The PDK used here is ASAP7 with modified .lib files: the timing, capacitance and power values were changed, while the .lef, .gds and wire RC files are unchanged. All results below are for the modified .lib, and differ from what the original PDK gives.

File: src/rtl/round_robin_arbiter_4_pkg.sv
// Shared types, constants and the rotate-priority pick used by the
// four-way round-robin arbiter.
package round_robin_arbiter_4_pkg;

  localparam int NUM_REQ = 4;

  typedef enum logic {
    ST_IDLE = 1'b0,
    ST_BUSY = 1'b1
  } arb_state_t;

  // Returns the first set candidate bit scanning ptr, ptr+1, ... mod 4.
  // The scan runs from the farthest offset down so the nearest one wins.
  function automatic logic [1:0] rr_pick(input logic [NUM_REQ-1:0] cand,
                                         input logic [1:0]         ptr);
    logic [1:0] idx;
    rr_pick = ptr;
    for (int i = NUM_REQ - 1; i >= 0; i--) begin
      idx = ptr + 2'(i);
      if (cand[idx]) rr_pick = idx;
    end
  endfunction

endpackage

File: src/rtl/round_robin_arbiter_4_decoder.sv
// 2-to-4 enable decoder; turns the registered owner index into the
// one-hot grant vector.
module decoder_2_to_4 (
  input  logic EN,
  input  logic A1,
  input  logic A0,
  output logic D3,
  output logic D2,
  output logic D1,
  output logic D0
);

  assign D0 = EN & ~A1 & ~A0;
  assign D1 = EN & ~A1 &  A0;
  assign D2 = EN &  A1 & ~A0;
  assign D3 = EN &  A1 &  A0;

endmodule

File: src/rtl/round_robin_arbiter_4.sv
// Four-requester round-robin arbiter with a per-tenure hold limit; a
// requester cut off by the limit is masked until it drops its request.
module round_robin_arbiter_4
  import round_robin_arbiter_4_pkg::*;
#(
  parameter int HOLD_MAX = 8,  // >= 1
  parameter int CNT_W    = 4   // 2**CNT_W > HOLD_MAX
) (
  input  logic               CLK,
  input  logic               RST,
  input  logic [NUM_REQ-1:0] REQ,
  output logic [NUM_REQ-1:0] GNT,
  output logic               VALID,
  output logic [1:0]         OWNER,
  output logic               TIMEOUT,
  output arb_state_t         state_dbg
);

  arb_state_t         state;
  logic [1:0]         owner;
  logic [1:0]         ptr;
  logic [NUM_REQ-1:0] mask;
  logic [CNT_W-1:0]   hold_cnt;
  logic               timeout;

  logic [NUM_REQ-1:0] cand;
  logic [1:0]         pick;
  logic               at_limit;

  assign cand     = REQ & ~mask;
  assign pick     = rr_pick(cand, ptr);
  assign at_limit = (hold_cnt == CNT_W'(HOLD_MAX - 1));

  always_ff @(posedge CLK) begin
    if (RST) begin
      state    <= ST_IDLE;
      owner    <= 2'd0;
      ptr      <= 2'd0;
      mask     <= '0;
      hold_cnt <= '0;
      timeout  <= 1'b0;
    end else begin
      // A requester that lets go of REQ earns back its eligibility.
      mask <= mask & REQ;
      case (state)
        ST_IDLE: begin
          timeout <= 1'b0;
          if (|cand) begin
            owner    <= pick;
            ptr      <= pick + 2'd1;
            hold_cnt <= '0;
            state    <= ST_BUSY;
          end
        end
        ST_BUSY: begin
          hold_cnt <= hold_cnt + 1'b1;
          if (!REQ[owner]) begin
            state   <= ST_IDLE;
            timeout <= 1'b0;
          end else if (at_limit) begin
            state       <= ST_IDLE;
            timeout     <= 1'b1;
            mask[owner] <= 1'b1;
          end
        end
      endcase
    end
  end

  assign VALID     = (state == ST_BUSY);
  assign OWNER     = owner;
  assign TIMEOUT   = timeout;
  assign state_dbg = state;

  decoder_2_to_4 u_dec (
    .EN (VALID),
    .A1 (owner[1]),
    .A0 (owner[0]),
    .D3 (GNT[3]),
    .D2 (GNT[2]),
    .D1 (GNT[1]),
    .D0 (GNT[0])
  );

  a_gnt_onehot: assert property (@(posedge CLK) disable iff (RST) $onehot0(GNT));
  a_valid_gnt:  assert property (@(posedge CLK) disable iff (RST) VALID == (|GNT));

endmodule

File: config.mk
export PLATFORM = asap7
export DESIGN_NAME = round_robin_arbiter_4
export DESIGN_NICKNAME = d
export VERILOG_FILES = /design/src/rtl/round_robin_arbiter_4_pkg.sv /design/src/rtl/round_robin_arbiter_4_decoder.sv /design/src/rtl/round_robin_arbiter_4.sv
export SDC_FILE = /design/constraint.sdc
export NUM_CORES = 1
export LEC_CHECK = 0
export BC_NLDM_LIB_FILES = /design/modified/asap7sc7p5t_AO_RVT_FF_nldm_211120.lib /design/modified/asap7sc7p5t_INVBUF_RVT_FF_nldm_220122.lib /design/modified/asap7sc7p5t_OA_RVT_FF_nldm_211120.lib /design/modified/asap7sc7p5t_SIMPLE_RVT_FF_nldm_211120.lib /design/modified/asap7sc7p5t_SEQ_RVT_FF_nldm_220123.lib
export BUFFER_PORTS_ARGS = -buffer_cell BUFx4_ASAP7_75t_R
export CAP_MARGIN = 20
export CORE_ASPECT_RATIO = 1.25
export CORE_MARGIN = 1.5
export CORE_UTILIZATION = 50
export CORNER = BC
export CTS_CLUSTER_SIZE = 16
export DETAILED_ROUTE_END_ITERATION = 10
export GPL_TIMING_DRIVEN = 0
export HOLD_SLACK_MARGIN = 10.0
export PLACE_DENSITY = 0.8
export SLEW_MARGIN = 25
export SYNTH_ARGS = -nofsm -noshare
export SYNTH_HDL_FRONTEND = slang
export SYNTH_SLANG_ARGS = --single-unit
File: constraint.sdc
# times in ps, capacitances in fF
create_clock -name CLK -period 265 [get_ports CLK]
set_input_delay 0 -clock CLK [delete_from_list [all_inputs] [get_ports CLK]]
set_output_delay 0 -clock CLK [all_outputs]
set_load 2 [all_outputs]
File: asap7_excerpts/config.mk
# From asap7/config.mk (excerpt)
# The design's config.mk overrides what is set with ?=.
export DONT_USE_CELLS          = *x1p*_ASAP7* *xp*_ASAP7*
export DONT_USE_CELLS          += SDF* ICG*
export IO_PLACER_H             ?= M4
export IO_PLACER_V             ?= M5
export PLACE_DENSITY ?= 0.60
export MIN_ROUTING_LAYER       ?= M2
export MIN_CLK_ROUTING_LAYER   ?= M4
export MAX_ROUTING_LAYER       ?= M7
File: asap7_excerpts/tech.lef
# From asap7/lef/asap7_tech_1x_201209.lef (excerpt)
LAYER M1
  TYPE ROUTING ;
  DIRECTION VERTICAL ;
  PITCH 0.036 ;
  WIDTH 0.018 ;
END M1
LAYER M2
  TYPE ROUTING ;
  DIRECTION HORIZONTAL ;
  WIDTH 0.018 ;
  PITCH 0.045 0.036 ;
END M2
LAYER M3
  TYPE ROUTING ;
  DIRECTION VERTICAL ;
  PITCH 0.036 ;
  WIDTH 0.018 ;
END M3
LAYER M4
  TYPE ROUTING ;
  DIRECTION HORIZONTAL ;
  PITCH 0.048 ;
  WIDTH 0.024 ;
END M4
LAYER M5
  TYPE ROUTING ;
  DIRECTION VERTICAL ;
  PITCH 0.048 ;
  WIDTH 0.024 ;
END M5
LAYER M6
  TYPE ROUTING ;
  DIRECTION HORIZONTAL ;
  PITCH 0.064 ;
  WIDTH 0.032 ;
END M6
LAYER M7
  TYPE ROUTING ;
  DIRECTION VERTICAL ;
  PITCH 0.064 ;
  WIDTH 0.032 ;
  TYPE ROUTING ;
  DIRECTION VERTICAL ;
END M7
# From asap7/lef/asap7sc7p5t_28_R_1x_220121a.lef (excerpt)
SITE asap7sc7p5t
  CLASS CORE ;
  SIZE 0.054 BY 0.270 ;
END asap7sc7p5t
File: asap7_excerpts/setRC.tcl
# From asap7/setRC.tcl (excerpt)
# kohm/um and fF/um, for estimates until the routed wires are extracted.
set_layer_rc -layer M2 -resistance 4.62311E-02 -capacitance 1.84542E-01
set_layer_rc -layer M3 -resistance 3.63251E-02 -capacitance 1.53955E-01
set_layer_rc -layer M4 -resistance 2.03083E-02 -capacitance 1.89434E-01
set_layer_rc -layer M5 -resistance 1.93005E-02 -capacitance 1.71593E-01
set_layer_rc -layer M6 -resistance 1.18619E-02 -capacitance 1.76146E-01
set_layer_rc -layer M7 -resistance 1.25311E-02 -capacitance 1.47030E-01
set_wire_rc -signal -resistance 3.23151E-02 -capacitance 1.73323E-01
set_wire_rc -clock -resistance 5.13971E-02 -capacitance 1.44549E-01
File: asap7_excerpts/modified/cells.lib
/* Modified .lib (not the original ASAP7 values) */
/* An excerpt, not the whole library; the values are the modified ones that the flow read. It holds,
   for a selection of cell families, the type with the most instances after synthesis. Some cells of
   the worst setup path after synthesis are included. Delay tables are given for some arcs of that
   path, cut to the rows and columns near its slews and loads. Where several tables fit an arc's
   edges, the slowest sets its delay; tables that set no delay on this path are left out. The other
   tables are samples, cut to their first index points. Units and nominal conditions, the same in
   each file, are given once. Everything else is left out. */
/* /design/modified/asap7sc7p5t_AO_RVT_FF_nldm_211120.lib (modified) */
library (asap7sc7p5t_AO_RVT_FF_nldm_211120) {
  delay_model : table_lookup;
  capacitive_load_unit (1,ff);
  leakage_power_unit : "1pW";
  time_unit : "1ps";
  voltage_unit : "1V";
  nom_voltage : 0.77;
  lu_table_template (delay_template_7x7_x1) {
    variable_1 : input_net_transition;
    variable_2 : total_output_net_capacitance;
  }
  cell (AO21x1_ASAP7_75t_R) {
    area : 0.08748;
    leakage_power () {
      value : 44.2882;
    }
    pin (Y) {
      direction : output;
      function : "(A1 * A2) + (B)";
    }
    pin (A1) {
      direction : input;
      capacitance : 0.489806;
      rise_capacitance : 0.489806;
      fall_capacitance : 0.483162;
    }
    pin (A2) {
      direction : input;
      capacitance : 0.500997;
      rise_capacitance : 0.500997;
      fall_capacitance : 0.500861;
    }
    pin (B) {
      direction : input;
      capacitance : 0.501226;
      rise_capacitance : 0.495186;
      fall_capacitance : 0.501226;
    }
  }
  cell (AO21x2_ASAP7_75t_R) {
    area : 0.10206;
    pin (Y) {
      direction : output;
      function : "(A1 * A2) + (B)";
      timing () {
        related_pin : "B";
        timing_sense : positive_unate;
        timing_type : combinational;
        when : "(!A1 * A2)";
        cell_fall (delay_template_7x7_x1) {
          index_1 ("5, 10, 20");
          index_2 ("1.44, 2.88");
          values ( \
            "18.1785, 20.662", \
            "19.3055, 21.7976", \
            "21.5549, 24.0298" \
          );
        }
      }
    }
    pin (A1) {
      direction : input;
      capacitance : 0.489512;
      rise_capacitance : 0.489512;
      fall_capacitance : 0.484197;
    }
    pin (A2) {
      direction : input;
      capacitance : 0.502091;
      rise_capacitance : 0.502031;
      fall_capacitance : 0.502091;
    }
    pin (B) {
      direction : input;
      capacitance : 0.502291;
      rise_capacitance : 0.496607;
      fall_capacitance : 0.502291;
    }
  }
  cell (AO22x2_ASAP7_75t_R) {
    area : 0.1458;
    pin (Y) {
      direction : output;
      function : "(A1 * A2) + (B1 * B2)";
      timing () {
        related_pin : "A1";
        timing_sense : positive_unate;
        timing_type : combinational;
        when : "(A2 * !B1 * B2)";
        cell_fall (delay_template_7x7_x1) {
          index_1 ("10, 20, 40");
          index_2 ("1.44, 2.88");
          values ( \
            "20.4851, 23.0112", \
            "22.8872, 25.4005", \
            "26.8614, 29.446" \
          );
        }
      }
    }
    pin (A1) {
      direction : input;
      capacitance : 0.452436;
      rise_capacitance : 0.452436;
      fall_capacitance : 0.452154;
    }
    pin (A2) {
      direction : input;
      capacitance : 0.49173;
      rise_capacitance : 0.485855;
      fall_capacitance : 0.49173;
    }
    pin (B1) {
      direction : input;
      capacitance : 0.481411;
      rise_capacitance : 0.481411;
      fall_capacitance : 0.475451;
    }
    pin (B2) {
      direction : input;
      capacitance : 0.512525;
      rise_capacitance : 0.512525;
      fall_capacitance : 0.512497;
    }
  }
}
/* /design/modified/asap7sc7p5t_INVBUF_RVT_FF_nldm_220122.lib (modified) */
library (asap7sc7p5t_INVBUF_RVT_FF_nldm_211120) {
  lu_table_template (delay_template_7x7_x1) {
    variable_1 : input_net_transition;
    variable_2 : total_output_net_capacitance;
  }
  cell (BUFx2_ASAP7_75t_R) {
    area : 0.0729;
    leakage_power () {
      value : 42.6195;
    }
    pin (Y) {
      direction : output;
      function : "A";
      timing () {
        related_pin : "A";
        timing_sense : positive_unate;
        timing_type : combinational;
        cell_rise (delay_template_7x7_x1) {
          index_1 ("5, 10");
          index_2 ("1.44, 2.88, 5.76");
          values ( \
            "7.31481, 8.63311, 10.9707", \
            "8.19375, 9.50868, 11.8477" \
          );
        }
      }
    }
    pin (A) {
      direction : input;
      capacitance : 0.398159;
      rise_capacitance : 0.398159;
      fall_capacitance : 0.397927;
    }
  }
  cell (INVx1_ASAP7_75t_R) {
    area : 0.04374;
    leakage_power () {
      value : 23.8098;
    }
    pin (Y) {
      direction : output;
      function : "!A";
      timing () {
        related_pin : "A";
        timing_sense : negative_unate;
        timing_type : combinational;
        cell_rise (delay_template_7x7_x1) {
          index_1 ("5, 10, 20");
          index_2 ("0.72, 1.44");
          values ( \
            "4.11845, 5.68443", \
            "5.29046, 7.01793", \
            "6.94907, 9.24368" \
          );
        }
      }
    }
    pin (A) {
      direction : input;
      capacitance : 0.499113;
      rise_capacitance : 0.499085;
      fall_capacitance : 0.499113;
    }
  }
}
/* /design/modified/asap7sc7p5t_OA_RVT_FF_nldm_211120.lib (modified) */
library (asap7sc7p5t_OA_RVT_FF_nldm_211120) {
  lu_table_template (delay_template_7x7_x1) {
    variable_1 : input_net_transition;
    variable_2 : total_output_net_capacitance;
  }
  power_lut_template (power_template_7x7_x1) {
    variable_1 : input_transition_time;
    variable_2 : total_output_net_capacitance;
  }
  cell (OA211x2_ASAP7_75t_R) {
    area : 0.11664;
    pin (Y) {
      direction : output;
      function : "(A1 * B * C) + (A2 * B * C)";
      timing () {
        related_pin : "A2";
        timing_sense : positive_unate;
        timing_type : combinational;
        cell_fall (delay_template_7x7_x1) {
          index_1 ("5, 10");
          index_2 ("1.44, 2.88, 5.76");
          values ( \
            "16.2512, 18.2931, 21.6115", \
            "17.197, 19.2308, 22.5536" \
          );
        }
      }
    }
    pin (A1) {
      direction : input;
      capacitance : 0.487049;
      rise_capacitance : 0.482975;
      fall_capacitance : 0.487049;
    }
    pin (A2) {
      direction : input;
      capacitance : 0.513377;
      rise_capacitance : 0.51306;
      fall_capacitance : 0.513377;
    }
    pin (B) {
      direction : input;
      capacitance : 0.393315;
      rise_capacitance : 0.393315;
      fall_capacitance : 0.387262;
    }
    pin (C) {
      direction : input;
      capacitance : 0.402535;
      rise_capacitance : 0.402535;
      fall_capacitance : 0.395228;
    }
  }
  cell (OA21x2_ASAP7_75t_R) {
    area : 0.10206;
    leakage_power () {
      value : 58.0126;
    }
    pin (Y) {
      direction : output;
      function : "(A1 * B) + (A2 * B)";
      internal_power () {
        related_pin : "B";
        when : "(!A1 * A2)";
        rise_power (power_template_7x7_x1) {
          index_1 ("5, 10");
          index_2 ("1.44, 2.88, 5.76");
          values ( \
            "0.391347, 0.409458, 0.429639", \
            "0.380713, 0.397622, 0.418876" \
          );
        }
      }
    }
    pin (A1) {
      direction : input;
      capacitance : 0.556521;
      rise_capacitance : 0.549108;
      fall_capacitance : 0.556521;
    }
    pin (A2) {
      direction : input;
      capacitance : 0.583641;
      rise_capacitance : 0.583641;
      fall_capacitance : 0.583579;
    }
    pin (B) {
      direction : input;
      capacitance : 0.572689;
      rise_capacitance : 0.572689;
      fall_capacitance : 0.566327;
    }
  }
}
/* /design/modified/asap7sc7p5t_SIMPLE_RVT_FF_nldm_211120.lib (modified) */
library (asap7sc7p5t_SIMPLE_RVT_FF_nldm_250407) {
  lu_table_template (delay_template_7x7) {
    variable_1 : input_net_transition;
    variable_2 : total_output_net_capacitance;
  }
  power_lut_template (power_template_7x7) {
    variable_1 : input_transition_time;
    variable_2 : total_output_net_capacitance;
  }
  cell (AND2x2_ASAP7_75t_R) {
    area : 0.08748;
    cell_leakage_power : 49.3503;
    leakage_power () {
      value : 49.3503;
    }
    pin (Y) {
      direction : output;
      function : "(A * B)";
    }
    pin (A) {
      direction : input;
      capacitance : 0.395869;
      rise_capacitance : 0.395869;
      fall_capacitance : 0.387965;
    }
    pin (B) {
      direction : input;
      capacitance : 0.403908;
      rise_capacitance : 0.403297;
      fall_capacitance : 0.403908;
    }
  }
  cell (AND5x1_ASAP7_75t_R) {
    area : 0.11664;
    pin (Y) {
      direction : output;
      function : "(A * B * C * D * E)";
      timing () {
        related_pin : "E";
        timing_sense : positive_unate;
        timing_type : combinational;
        cell_fall (delay_template_7x7) {
          index_1 ("5, 10, 20");
          index_2 ("5.76, 11.52");
          values ( \
            "16.8053, 24.6252", \
            "17.7926, 25.6209", \
            "19.7661, 27.5867" \
          );
        }
      }
    }
    pin (A) {
      direction : input;
      capacitance : 0.396047;
      rise_capacitance : 0.39474;
      fall_capacitance : 0.396047;
    }
    pin (B) {
      direction : input;
      capacitance : 0.364727;
      rise_capacitance : 0.364727;
      fall_capacitance : 0.357636;
    }
    pin (C) {
      direction : input;
      capacitance : 0.363738;
      rise_capacitance : 0.363738;
      fall_capacitance : 0.356014;
    }
    pin (D) {
      direction : input;
      capacitance : 0.363513;
      rise_capacitance : 0.363513;
      fall_capacitance : 0.355366;
    }
    pin (E) {
      direction : input;
      capacitance : 0.392284;
      rise_capacitance : 0.392284;
      fall_capacitance : 0.383528;
    }
  }
  cell (NAND2x1_ASAP7_75t_R) {
    area : 0.08748;
    cell_leakage_power : 46.7346;
    leakage_power () {
      value : 46.7346;
    }
    pin (Y) {
      direction : output;
      function : "(!A) + (!B)";
      timing () {
        related_pin : "A";
        timing_sense : negative_unate;
        timing_type : combinational;
        cell_rise (delay_template_7x7) {
          index_1 ("5, 10");
          index_2 ("0.72, 1.44, 2.88");
          values ( \
            "5.81621, 7.3179, 10.237", \
            "7.04549, 8.55615, 11.4951" \
          );
        }
      }
      internal_power () {
        related_pin : "B";
        rise_power (power_template_7x7) {
          index_1 ("5, 10, 20");
          index_2 ("0.72, 1.44, 2.88");
          values ( \
            "0.396258, 0.433238, 0.467074", \
            "0.36141, 0.393495, 0.430813", \
            "0.349091, 0.368285, 0.394035" \
          );
        }
      }
    }
    pin (A) {
      direction : input;
      capacitance : 0.884764;
      rise_capacitance : 0.884764;
      fall_capacitance : 0.857154;
    }
    pin (B) {
      direction : input;
      capacitance : 0.886051;
      rise_capacitance : 0.884731;
      fall_capacitance : 0.886051;
    }
  }
  cell (NOR2x1_ASAP7_75t_R) {
    area : 0.08748;
    cell_leakage_power : 35.3221;
    leakage_power () {
      value : 35.3221;
    }
    pin (Y) {
      direction : output;
      function : "(!A * !B)";
    }
    pin (A) {
      direction : input;
      capacitance : 0.904235;
      rise_capacitance : 0.873783;
      fall_capacitance : 0.904235;
    }
    pin (B) {
      direction : input;
      capacitance : 0.916478;
      rise_capacitance : 0.916478;
      fall_capacitance : 0.914851;
    }
  }
  cell (NOR3x1_ASAP7_75t_R) {
    area : 0.16038;
    pin (Y) {
      direction : output;
      function : "(!A * !B * !C)";
      timing () {
        related_pin : "B";
        timing_sense : negative_unate;
        timing_type : combinational;
        cell_rise (delay_template_7x7) {
          index_1 ("5, 10, 20");
          index_2 ("0.72, 1.44");
          values ( \
            "4.42268, 5.46766", \
            "5.09786, 6.16064", \
            "5.95598, 7.22417" \
          );
        }
      }
    }
    pin (A) {
      direction : input;
      capacitance : 1.19124;
      rise_capacitance : 1.19124;
      fall_capacitance : 1.18733;
    }
    pin (B) {
      direction : input;
      capacitance : 1.15909;
      rise_capacitance : 1.11819;
      fall_capacitance : 1.15909;
    }
    pin (C) {
      direction : input;
      capacitance : 1.12648;
      rise_capacitance : 1.08113;
      fall_capacitance : 1.12648;
    }
  }
  cell (OR3x1_ASAP7_75t_R) {
    area : 0.08748;
    cell_leakage_power : 53.877;
    leakage_power () {
      value : 53.877;
    }
    pin (Y) {
      direction : output;
      function : "(A) + (B) + (C)";
      timing () {
        related_pin : "A";
        timing_sense : positive_unate;
        timing_type : combinational;
        cell_rise (delay_template_7x7) {
          index_1 ("5, 10, 20");
          index_2 ("0.72, 1.44, 2.88");
          values ( \
            "5.69175, 6.87768, 9.10051", \
            "6.49355, 7.68098, 9.90808", \
            "7.58875, 8.79328, 11.0509" \
          );
        }
      }
    }
    pin (A) {
      direction : input;
      capacitance : 0.607936;
      rise_capacitance : 0.607936;
      fall_capacitance : 0.606794;
    }
    pin (B) {
      direction : input;
      capacitance : 0.570264;
      rise_capacitance : 0.559358;
      fall_capacitance : 0.570264;
    }
    pin (C) {
      direction : input;
      capacitance : 0.601029;
      rise_capacitance : 0.588842;
      fall_capacitance : 0.601029;
    }
  }
  cell (XNOR2x2_ASAP7_75t_R) {
    area : 0.16038;
    cell_leakage_power : 101.881;
    leakage_power () {
      value : 101.881;
    }
    pin (Y) {
      direction : output;
      function : "(A * B) + (!A * !B)";
      timing () {
        related_pin : "A";
        timing_sense : non_unate;
        timing_type : combinational;
        cell_rise (delay_template_7x7) {
          index_1 ("5, 10, 20");
          index_2 ("1.44, 2.88, 5.76");
          values ( \
            "19.0765, 21.1625, 24.9076", \
            "20.1394, 22.2304, 25.9718", \
            "21.9999, 24.0882, 27.8392" \
          );
        }
      }
    }
    pin (A) {
      direction : input;
      capacitance : 1.02813;
      rise_capacitance : 1.02204;
      fall_capacitance : 1.02813;
    }
    pin (B) {
      direction : input;
      capacitance : 0.963623;
      rise_capacitance : 0.963623;
      fall_capacitance : 0.872306;
    }
  }
}
/* /design/modified/asap7sc7p5t_SEQ_RVT_FF_nldm_220123.lib (modified) */
library (asap7sc7p5t_SEQ_RVT_FF_nldm_220123) {
  lu_table_template (delay_template_7x7) {
    variable_1 : input_net_transition;
    variable_2 : total_output_net_capacitance;
  }
  power_lut_template (passive_power_template_7x1) {
    variable_1 : input_transition_time;
  }
  cell (DFFHQNx1_ASAP7_75t_R) {
    area : 0.2916;
    leakage_power () {
      value : 82.8839;
    }
    pin (QN) {
      direction : output;
      function : "IQN";
      timing () {
        related_pin : "CLK";
        timing_sense : non_unate;
        timing_type : rising_edge;
        cell_fall (delay_template_7x7) {
          index_1 ("5, 10");
          index_2 ("1.44, 2.88, 5.76");
          values ( \
            "19.3261, 22.4454, 27.2298", \
            "20.1512, 23.2713, 28.0552" \
          );
        }
      }
    }
    pin (CLK) {
      direction : input;
      capacitance : 0.354967;
      rise_capacitance : 0.351865;
      fall_capacitance : 0.354967;
      internal_power () {
        when : "(!D * !QN)";
        fall_power (passive_power_template_7x1) {
          index_1 ("5, 10");
          values ( \
            "1.08031, 1.07159" \
          );
        }
      }
    }
    pin (D) {
      direction : input;
      capacitance : 0.422518;
      rise_capacitance : 0.422518;
      fall_capacitance : 0.421094;
    }
    ff (IQN,IQNN) {
      clocked_on : "CLK";
      next_state : "!D";
    }
  }
}
Results with the modified .lib:
After elaboration in Yosys (flattened, before gate mapping)
Cells that the tools add are included.
{"block": "totals", "reg_bits": 14, "out_inout_bits": 9}
{"block": "classes", "n_addsub": 5, "n_lt_le_gt_ge": 6, "n_eq_ne": 3, "mux": 28, "n_bitwise": 13, "reduce_logical": 3}
{"cell": "4-bit 2-to-1 mux", "count": 4}
{"cell": "2-bit by 3-bit less-than comparator with 1-bit output (second input constant)", "count": 5}
{"cell": "1-bit 2-to-1 mux", "count": 11}
{"cell": "1-bit binary-select mux with 2-bit select", "count": 5}
{"cell": "4-bit AND", "count": 2}
{"cell": "2-bit 2-to-1 mux", "count": 4}
{"cell": "4-bit one-hot mux with 2 select lines", "count": 1}
{"cell": "1-bit AND", "count": 6}
{"cell": "2-bit by 1-bit adder with 2-bit output (second input constant)", "count": 2}
{"cell": "2-bit adder (second input constant)", "count": 2}
{"cell": "4-bit by 1-bit adder with 4-bit output (second input constant)", "count": 1}
{"cell": "4-bit by 3-bit == test with 1-bit output (second input constant)", "count": 1}
{"cell": "4-bit inverter", "count": 1}
{"cell": "4-bit OR", "count": 1}
{"cell": "1-bit one-hot mux with 2 select lines", "count": 2}
{"cell": "4-bit OR reduction", "count": 1}
{"cell": "3-bit inequality test (second input constant)", "count": 1}
{"cell": "1-bit inverter", "count": 3}
{"cell": "1-bit demux with 2-bit select", "count": 1}
{"cell": "2-bit by 1-bit greater-or-equal comparator with 1-bit output (second input constant)", "count": 1}
{"cell": "2-bit inequality test (second input constant)", "count": 1}
{"cell": "2-bit AND reduction", "count": 1}
{"cell": "1-bit logical AND", "count": 1}

Longest topological paths before layout
{"block": "depth", "ltp_word": 9, "ltp_mapped": 6}

Hierarchy
From an unflattened synthesis, not the netlist that was laid out.
{"block": "hier_totals", "hier_cells": 121, "hier_area_um2": 14.799}
{"module": "round_robin_arbiter_4", "instances": 1, "cells_per_inst": 115, "area_per_inst_um2": 14.288, "seq_area_each_um2": 4.082}
{"module": "decoder_2_to_4", "instances": 1, "cells_per_inst": 6, "area_per_inst_um2": 0.510, "seq_area_each_um2": 0.000}

Least setup slack after synthesis
No wires, ideal clock.
{"block": "synth_path", "path_type": "flip-flop to flip-flop", "start": "reg mask[0]", "end": "reg ptr[1]", "setup_ps": 8.2, "arrival_ps": 92.8, "required_ps": 256.8, "setup_slack_ps": 164.1, "path_stages_with_launch": 6, "synth_period_minus_slack_ps": 100.9, "path_cell_list": "DFFHQNx1 > AO22x2 > OA211x2 > AO21x2 > AND5x1 > NOR3x1"}
{"block": "synth_between", "elab_chain_cells": 9}
{"element": "start: declaration", "line": "round_robin_arbiter_4.sv:22", "rtl": "logic [NUM_REQ-1:0] mask;"}
{"element": "start signal: assignment", "line": "round_robin_arbiter_4.sv:44", "rtl": "mask <= mask & REQ;"}
{"element": "4-bit inverter *", "line": "round_robin_arbiter_4.sv:30", "rtl": "assign cand = REQ & ~mask;"}
{"element": "4-bit AND *", "line": "round_robin_arbiter_4.sv:30"}
{"element": "1-bit binary-select mux with 2-bit select", "line": "round_robin_arbiter_4_pkg.sv:20", "rtl": "if (cand[idx]) rr_pick = idx;"}
{"element": "1-bit 2-to-1 mux (not written as such)", "line": "round_robin_arbiter_4_pkg.sv:20"}
{"element": "2-bit 2-to-1 mux (4 in series)", "line": "round_robin_arbiter_4_pkg.sv:20"}
{"element": "2-bit by 1-bit adder with 2-bit output", "line": "round_robin_arbiter_4.sv:50", "rtl": "ptr <= pick + 2'd1;"}
{"element": "end signal: assignment", "line": "round_robin_arbiter_4.sv:50"}
{"element": "end: declaration", "line": "round_robin_arbiter_4.sv:21", "rtl": "logic [1:0] ptr;"}
Every way passes the cells marked *; elsewhere a longest branch is shown, timed or not. The select of a mux whose other input is x is not followed.
A chain may end at the register's enable or synchronous reset.

Worst setup path in the final report
Ends and elaborated chain as after synthesis.

The excerpt's cells in the synthesized netlist
{"cell_type": "DFFHQNx1", "count": 14, "total_area_um2": 4.082}
{"cell_type": "INVx1", "count": 14, "total_area_um2": 0.612}
{"cell_type": "BUFx2", "count": 11, "total_area_um2": 0.802}
{"cell_type": "NAND2x1", "count": 10, "total_area_um2": 0.875}
{"cell_type": "OA21x2", "count": 9, "total_area_um2": 0.919}
{"cell_type": "AND2x2", "count": 9, "total_area_um2": 0.787}
{"cell_type": "AO21x1", "count": 7, "total_area_um2": 0.612}
{"cell_type": "NOR2x1", "count": 6, "total_area_um2": 0.525}
{"cell_type": "OR3x1", "count": 6, "total_area_um2": 0.525}
{"cell_type": "XNOR2x2", "count": 3, "total_area_um2": 0.481}
{"cell_type": "OA211x2", "count": 3, "total_area_um2": 0.350}
{"cell_type": "AND5x1", "count": 2, "total_area_um2": 0.233}
{"cell_type": "NOR3x1", "count": 1, "total_area_um2": 0.160}
{"cell_type": "AO22x2", "count": 1, "total_area_um2": 0.146}
{"cell_type": "AO21x2", "count": 1, "total_area_um2": 0.102}
{"cell_type": "other types (17)", "count": 31, "total_area_um2": 3.732}
{"cell_type": "total", "count": 128, "total_area_um2": 14.944}

Cell delays on the worst setup path before layout
No wires, ideal clock.
{"block": "synth_path_start", "path_type": "flip-flop to flip-flop", "launch_clk_at_ps": 0.0}
{"cell_type": "DFFHQNx1", "arc": "CLK to QN", "edge_in_out": "rise to fall", "input_slew_ps": 0.0, "load_cap_fF": 2.58, "arc_delay_ps": 21.0, "out_arrival_ps": 21.0}
{"cell_type": "AO22x2", "arc": "A1 to Y", "edge_in_out": "fall to fall", "input_slew_ps": 12.5, "load_cap_fF": 1.51, "arc_delay_ps": 21.2, "out_arrival_ps": 42.2}
{"cell_type": "OA211x2", "arc": "A2 to Y", "edge_in_out": "fall to fall", "input_slew_ps": 8.6, "load_cap_fF": 0.50, "arc_delay_ps": 15.6, "out_arrival_ps": 57.8}
{"cell_type": "AO21x2", "arc": "B to Y", "edge_in_out": "fall to fall", "input_slew_ps": 6.5, "load_cap_fF": 2.01, "arc_delay_ps": 19.5, "out_arrival_ps": 77.3}
{"cell_type": "AND5x1", "arc": "E to Y", "edge_in_out": "fall to fall", "input_slew_ps": 9.6, "load_cap_fF": 1.16, "arc_delay_ps": 11.5, "out_arrival_ps": 88.8}
{"cell_type": "NOR3x1", "arc": "B to Y", "edge_in_out": "fall to rise", "input_slew_ps": 5.3, "load_cap_fF": 0.42, "arc_delay_ps": 4.0, "out_arrival_ps": 92.8}
{"block": "synth_path_end", "arrival_ps": 92.8, "required_ps": 256.8, "setup_slack_ps": 164.1}

Results with the modified .lib:
==> results.sh <==
export IMPL_skew_ps=0.865
export IMPL_clock_sinks=14
export IMPL_clk_pin_slew_ps=10
export IMPL_period_share_pct=39.7
export IMPL_area_growth_syn_to_layout_pct=23.4
export IMPL_hold_slack_ps=10.9
export IMPL_start_util_pct=51.8
export IMPL_grt_pass1_vias=1132
export IMPL_diodes=0
export IMPL_worstSetupPathType="flop to flop"
export IMPL_cts_resized=0
export IMPL_worst_pin_slew_ps=30.2
export IMPL_ys_warnings_count=1
export IMPL_finalHoldViolCount=0
export IMPL_dpl_hpwl_um=222
export IMPL_design_area_um2=18.4
export IMPL_synth_xor_area_share_pct=3.22
export IMPL_synth_compound_area_share_pct=26.7
export IMPL_htree_levels=1
export IMPL_wl_um=287
export IMPL_relSlewSlack_pct=90.5
export IMPL_tns_ps=0
export IMPL_syn_area_um2=14.9
export IMPL_first_pass_iters=2
export IMPL_rsz0062_at_grt="false"
export IMPL_syn_area_per_cell_um2=0.117
export IMPL_grtUsageTotal_pct=5.42
export IMPL_syn_inst=128
export IMPL_root_buffer="BUFx2"
export IMPL_drc_errors=0
export IMPL_ys_types=32
export IMPL_setup_worst_path_start_class="flop"
export IMPL_fmax_ghz=9.51
export IMPL_leakage_nw=6.36
export IMPL_power_density_nw_per_um2=15600
export IMPL_ys_seq_area_share_pct=27.3
export IMPL_nets=160
export IMPL_die_w_um=7.89
export IMPL_clk_latency_ps=16
export IMPL_finish_utilization_pct=63.9
export IMPL_yosys_area_top_type="DFFHQNx1"
export IMPL_die_area_um2=71.9
export IMPL_top_layer="M5"
export IMPL_gp_congestion=0.513
export IMPL_die_h_um=9.11
export IMPL_synth_top_area_share_pct=27.3
export IMPL_hp_class="input port to flop"
export IMPL_via_count=1181
export IMPL_end_kind="flop"
export IMPL_synth_seq_cells=14
export IMPL_synth_comb_area_leader="simple AND/OR/NAND/NOR gates"
export IMPL_period_needed_ps=105
export IMPL_drv_cap=0
export IMPL_antenna_left=0
export IMPL_fillerInstances=142
export IMPL_clockBufferDepth=2
export IMPL_setup_viol=0
export IMPL_ir_drop_mv=6.94
export IMPL_syn_num_nets=134
export IMPL_seq_area_um2=4.08
export IMPL_grt_pass1_wl_um=497
export IMPL_rows=22
export IMPL_wl_m2_um=95
export IMPL_core_um2=28.9
export IMPL_place_area_um2=17.5
export IMPL_viasPerCell=5.99
export IMPL_grt_ovfl_total=0
export IMPL_arrival_ps=117
export IMPL_fin_ws_ps=160
export IMPL_synth_adder_area_share_pct=0
export IMPL_wl_m3_um=158
export IMPL_drv_slew=0
export IMPL_yosys_top_cells_area="DFFHQNx1 (27%), OA21x2 (6.1%), NAND2x1 (5.9%)"
export IMPL_synth_simple_gate_area_share_pct=30.5
export IMPL_status="complete, no violations"
export IMPL_critPathMaxFanout=5
export IMPL_grt_max_degree=11
export IMPL_cts_buffers=3
export IMPL_cts_tree="done"
export IMPL_num_io_pins=15
export IMPL_drive_gt1_share_pct=46.4
export IMPL_required_ps=277
export IMPL_wl_per_cell_um=1.46
export IMPL_port_buffers=12
export IMPL_wl_m4_um=26
export IMPL_multi_input_area_um2=9.04
export IMPL_drt_iter0_markers=49
export IMPL_pre_cts_slack_ps=158
==> final timing paths <==
path	end	startpoint	cells after the start	slack [ps]
worst max-delay path	ptr[1]	mask[0]	5	160
worst min-delay path	mask[0]	REQ[0]	4	11
worst max register to register	ptr[1]	mask[0]	5	160
worst min register to register	TIMEOUT	TIMEOUT	1	25
==> Yosys cell counts <==
master / n
OAI22x1: 2
BUFx4f: 1
AO221x1: 2
AO21x2: 1
OA21x2: 9
OA211x2: 3
INVx1: 14
NAND2x2: 1
AND2x2: 9
OR4x1: 1
AND5x1: 2
AOI211x1: 2
BUFx3: 1
AO31x2: 1
DFFHQNx1: 14
OR2x2: 2
INVx2: 1
OAI21x1: 1
NAND2x1: 10
XNOR2x2: 3
BUFx2: 11
AO22x2: 1
AO21x1: 7
AOI21x1: 3
OR3x4: 1
OR5x1: 4
NOR2x1: 6
NOR3x1: 1
AO32x1: 2
BUFx6f: 1
OR3x1: 6
AND3x1: 5
==> repair_timing <==
action,CTS,global route
hold buffers,9,0
setup buffers,0,0
endpoints found under the hold margin,14,0
==> logic make-up (layout without fill, tap and decap cells) <==
kind of cell / count (synthesis) / count (layout)
AO/OA/AOI/OAI: 34 / 34
XOR/XNOR: 3 / 3
buffers and inverters: 29 / 54
flip-flops: 14 / 14
AND/OR/NAND/NOR: 48 / 48
==> cell type report <==
class	instances	share of cell area, %
multi-input combinational	85	49.0
tap	44	6.96
timing repair buffer	21	10.2
sequential	14	22.1
buffer	14	6.25
clock buffer	4	1.82
inverter	15	3.64
==> layer usage <==
| metal | vias to the layer above | track usage (%) |
|---|---|---|
| M1 | 488 | - |
| M2 | 628 | 9.96 |
| M3 | 57 | 12.0 |
| M4 | 8 | 2.66 |
| M5 | 0 | 1.56 |
| M6 | 0 | 0 |
| M7 | - | 0 |
==> registers in the layout (all words and copies together), names as in the netlist <==
name / count
mask: 4
ptr: 2
TIMEOUT: 1
hold_cnt: 4
VALID: 1
OWNER: 2
==> power by group <==
part / switching [mW] / internal (mW)
Sequential: 0.00285 / 0.130
Combinational: 0.0416 / 0.0634
Clock: 0.0227 / 0.0277
==> cells in the final DEF (no fill, tap or decap), types with 4 or more instances in the layout <==
cell      synthesis  final
DFFHQNx1         14     14
NAND2x1          10     10
OR5x1             4      4
INVx1            14     14
AND2x2            9      9
BUFx4             0     12
OA21x2            9      9
NOR2x1            6      6
AND3x1            5      5
AO21x1            7      7
BUFx2            11     23
OR3x1             6      6
==> through the flow <==
stage	total power [mW]	std cells
5_1_grt	0.295	197
3_5_place_dp	0.238	184
3_3_place_gp	0.237	184
6_report	0.289	197
2_1_floorplan	0.221	128
4_1_cts	0.288	197
==> worst max-delay path, cell delays in order (launching register included) <==
cell,delay (ps)
DFFHQNx1,24
AO22x2,22
OA211x2,16
AO21x2,21
AND5x1,12
NOR3x1,4
Note: power is estimated with default switching activity, not from simulation.
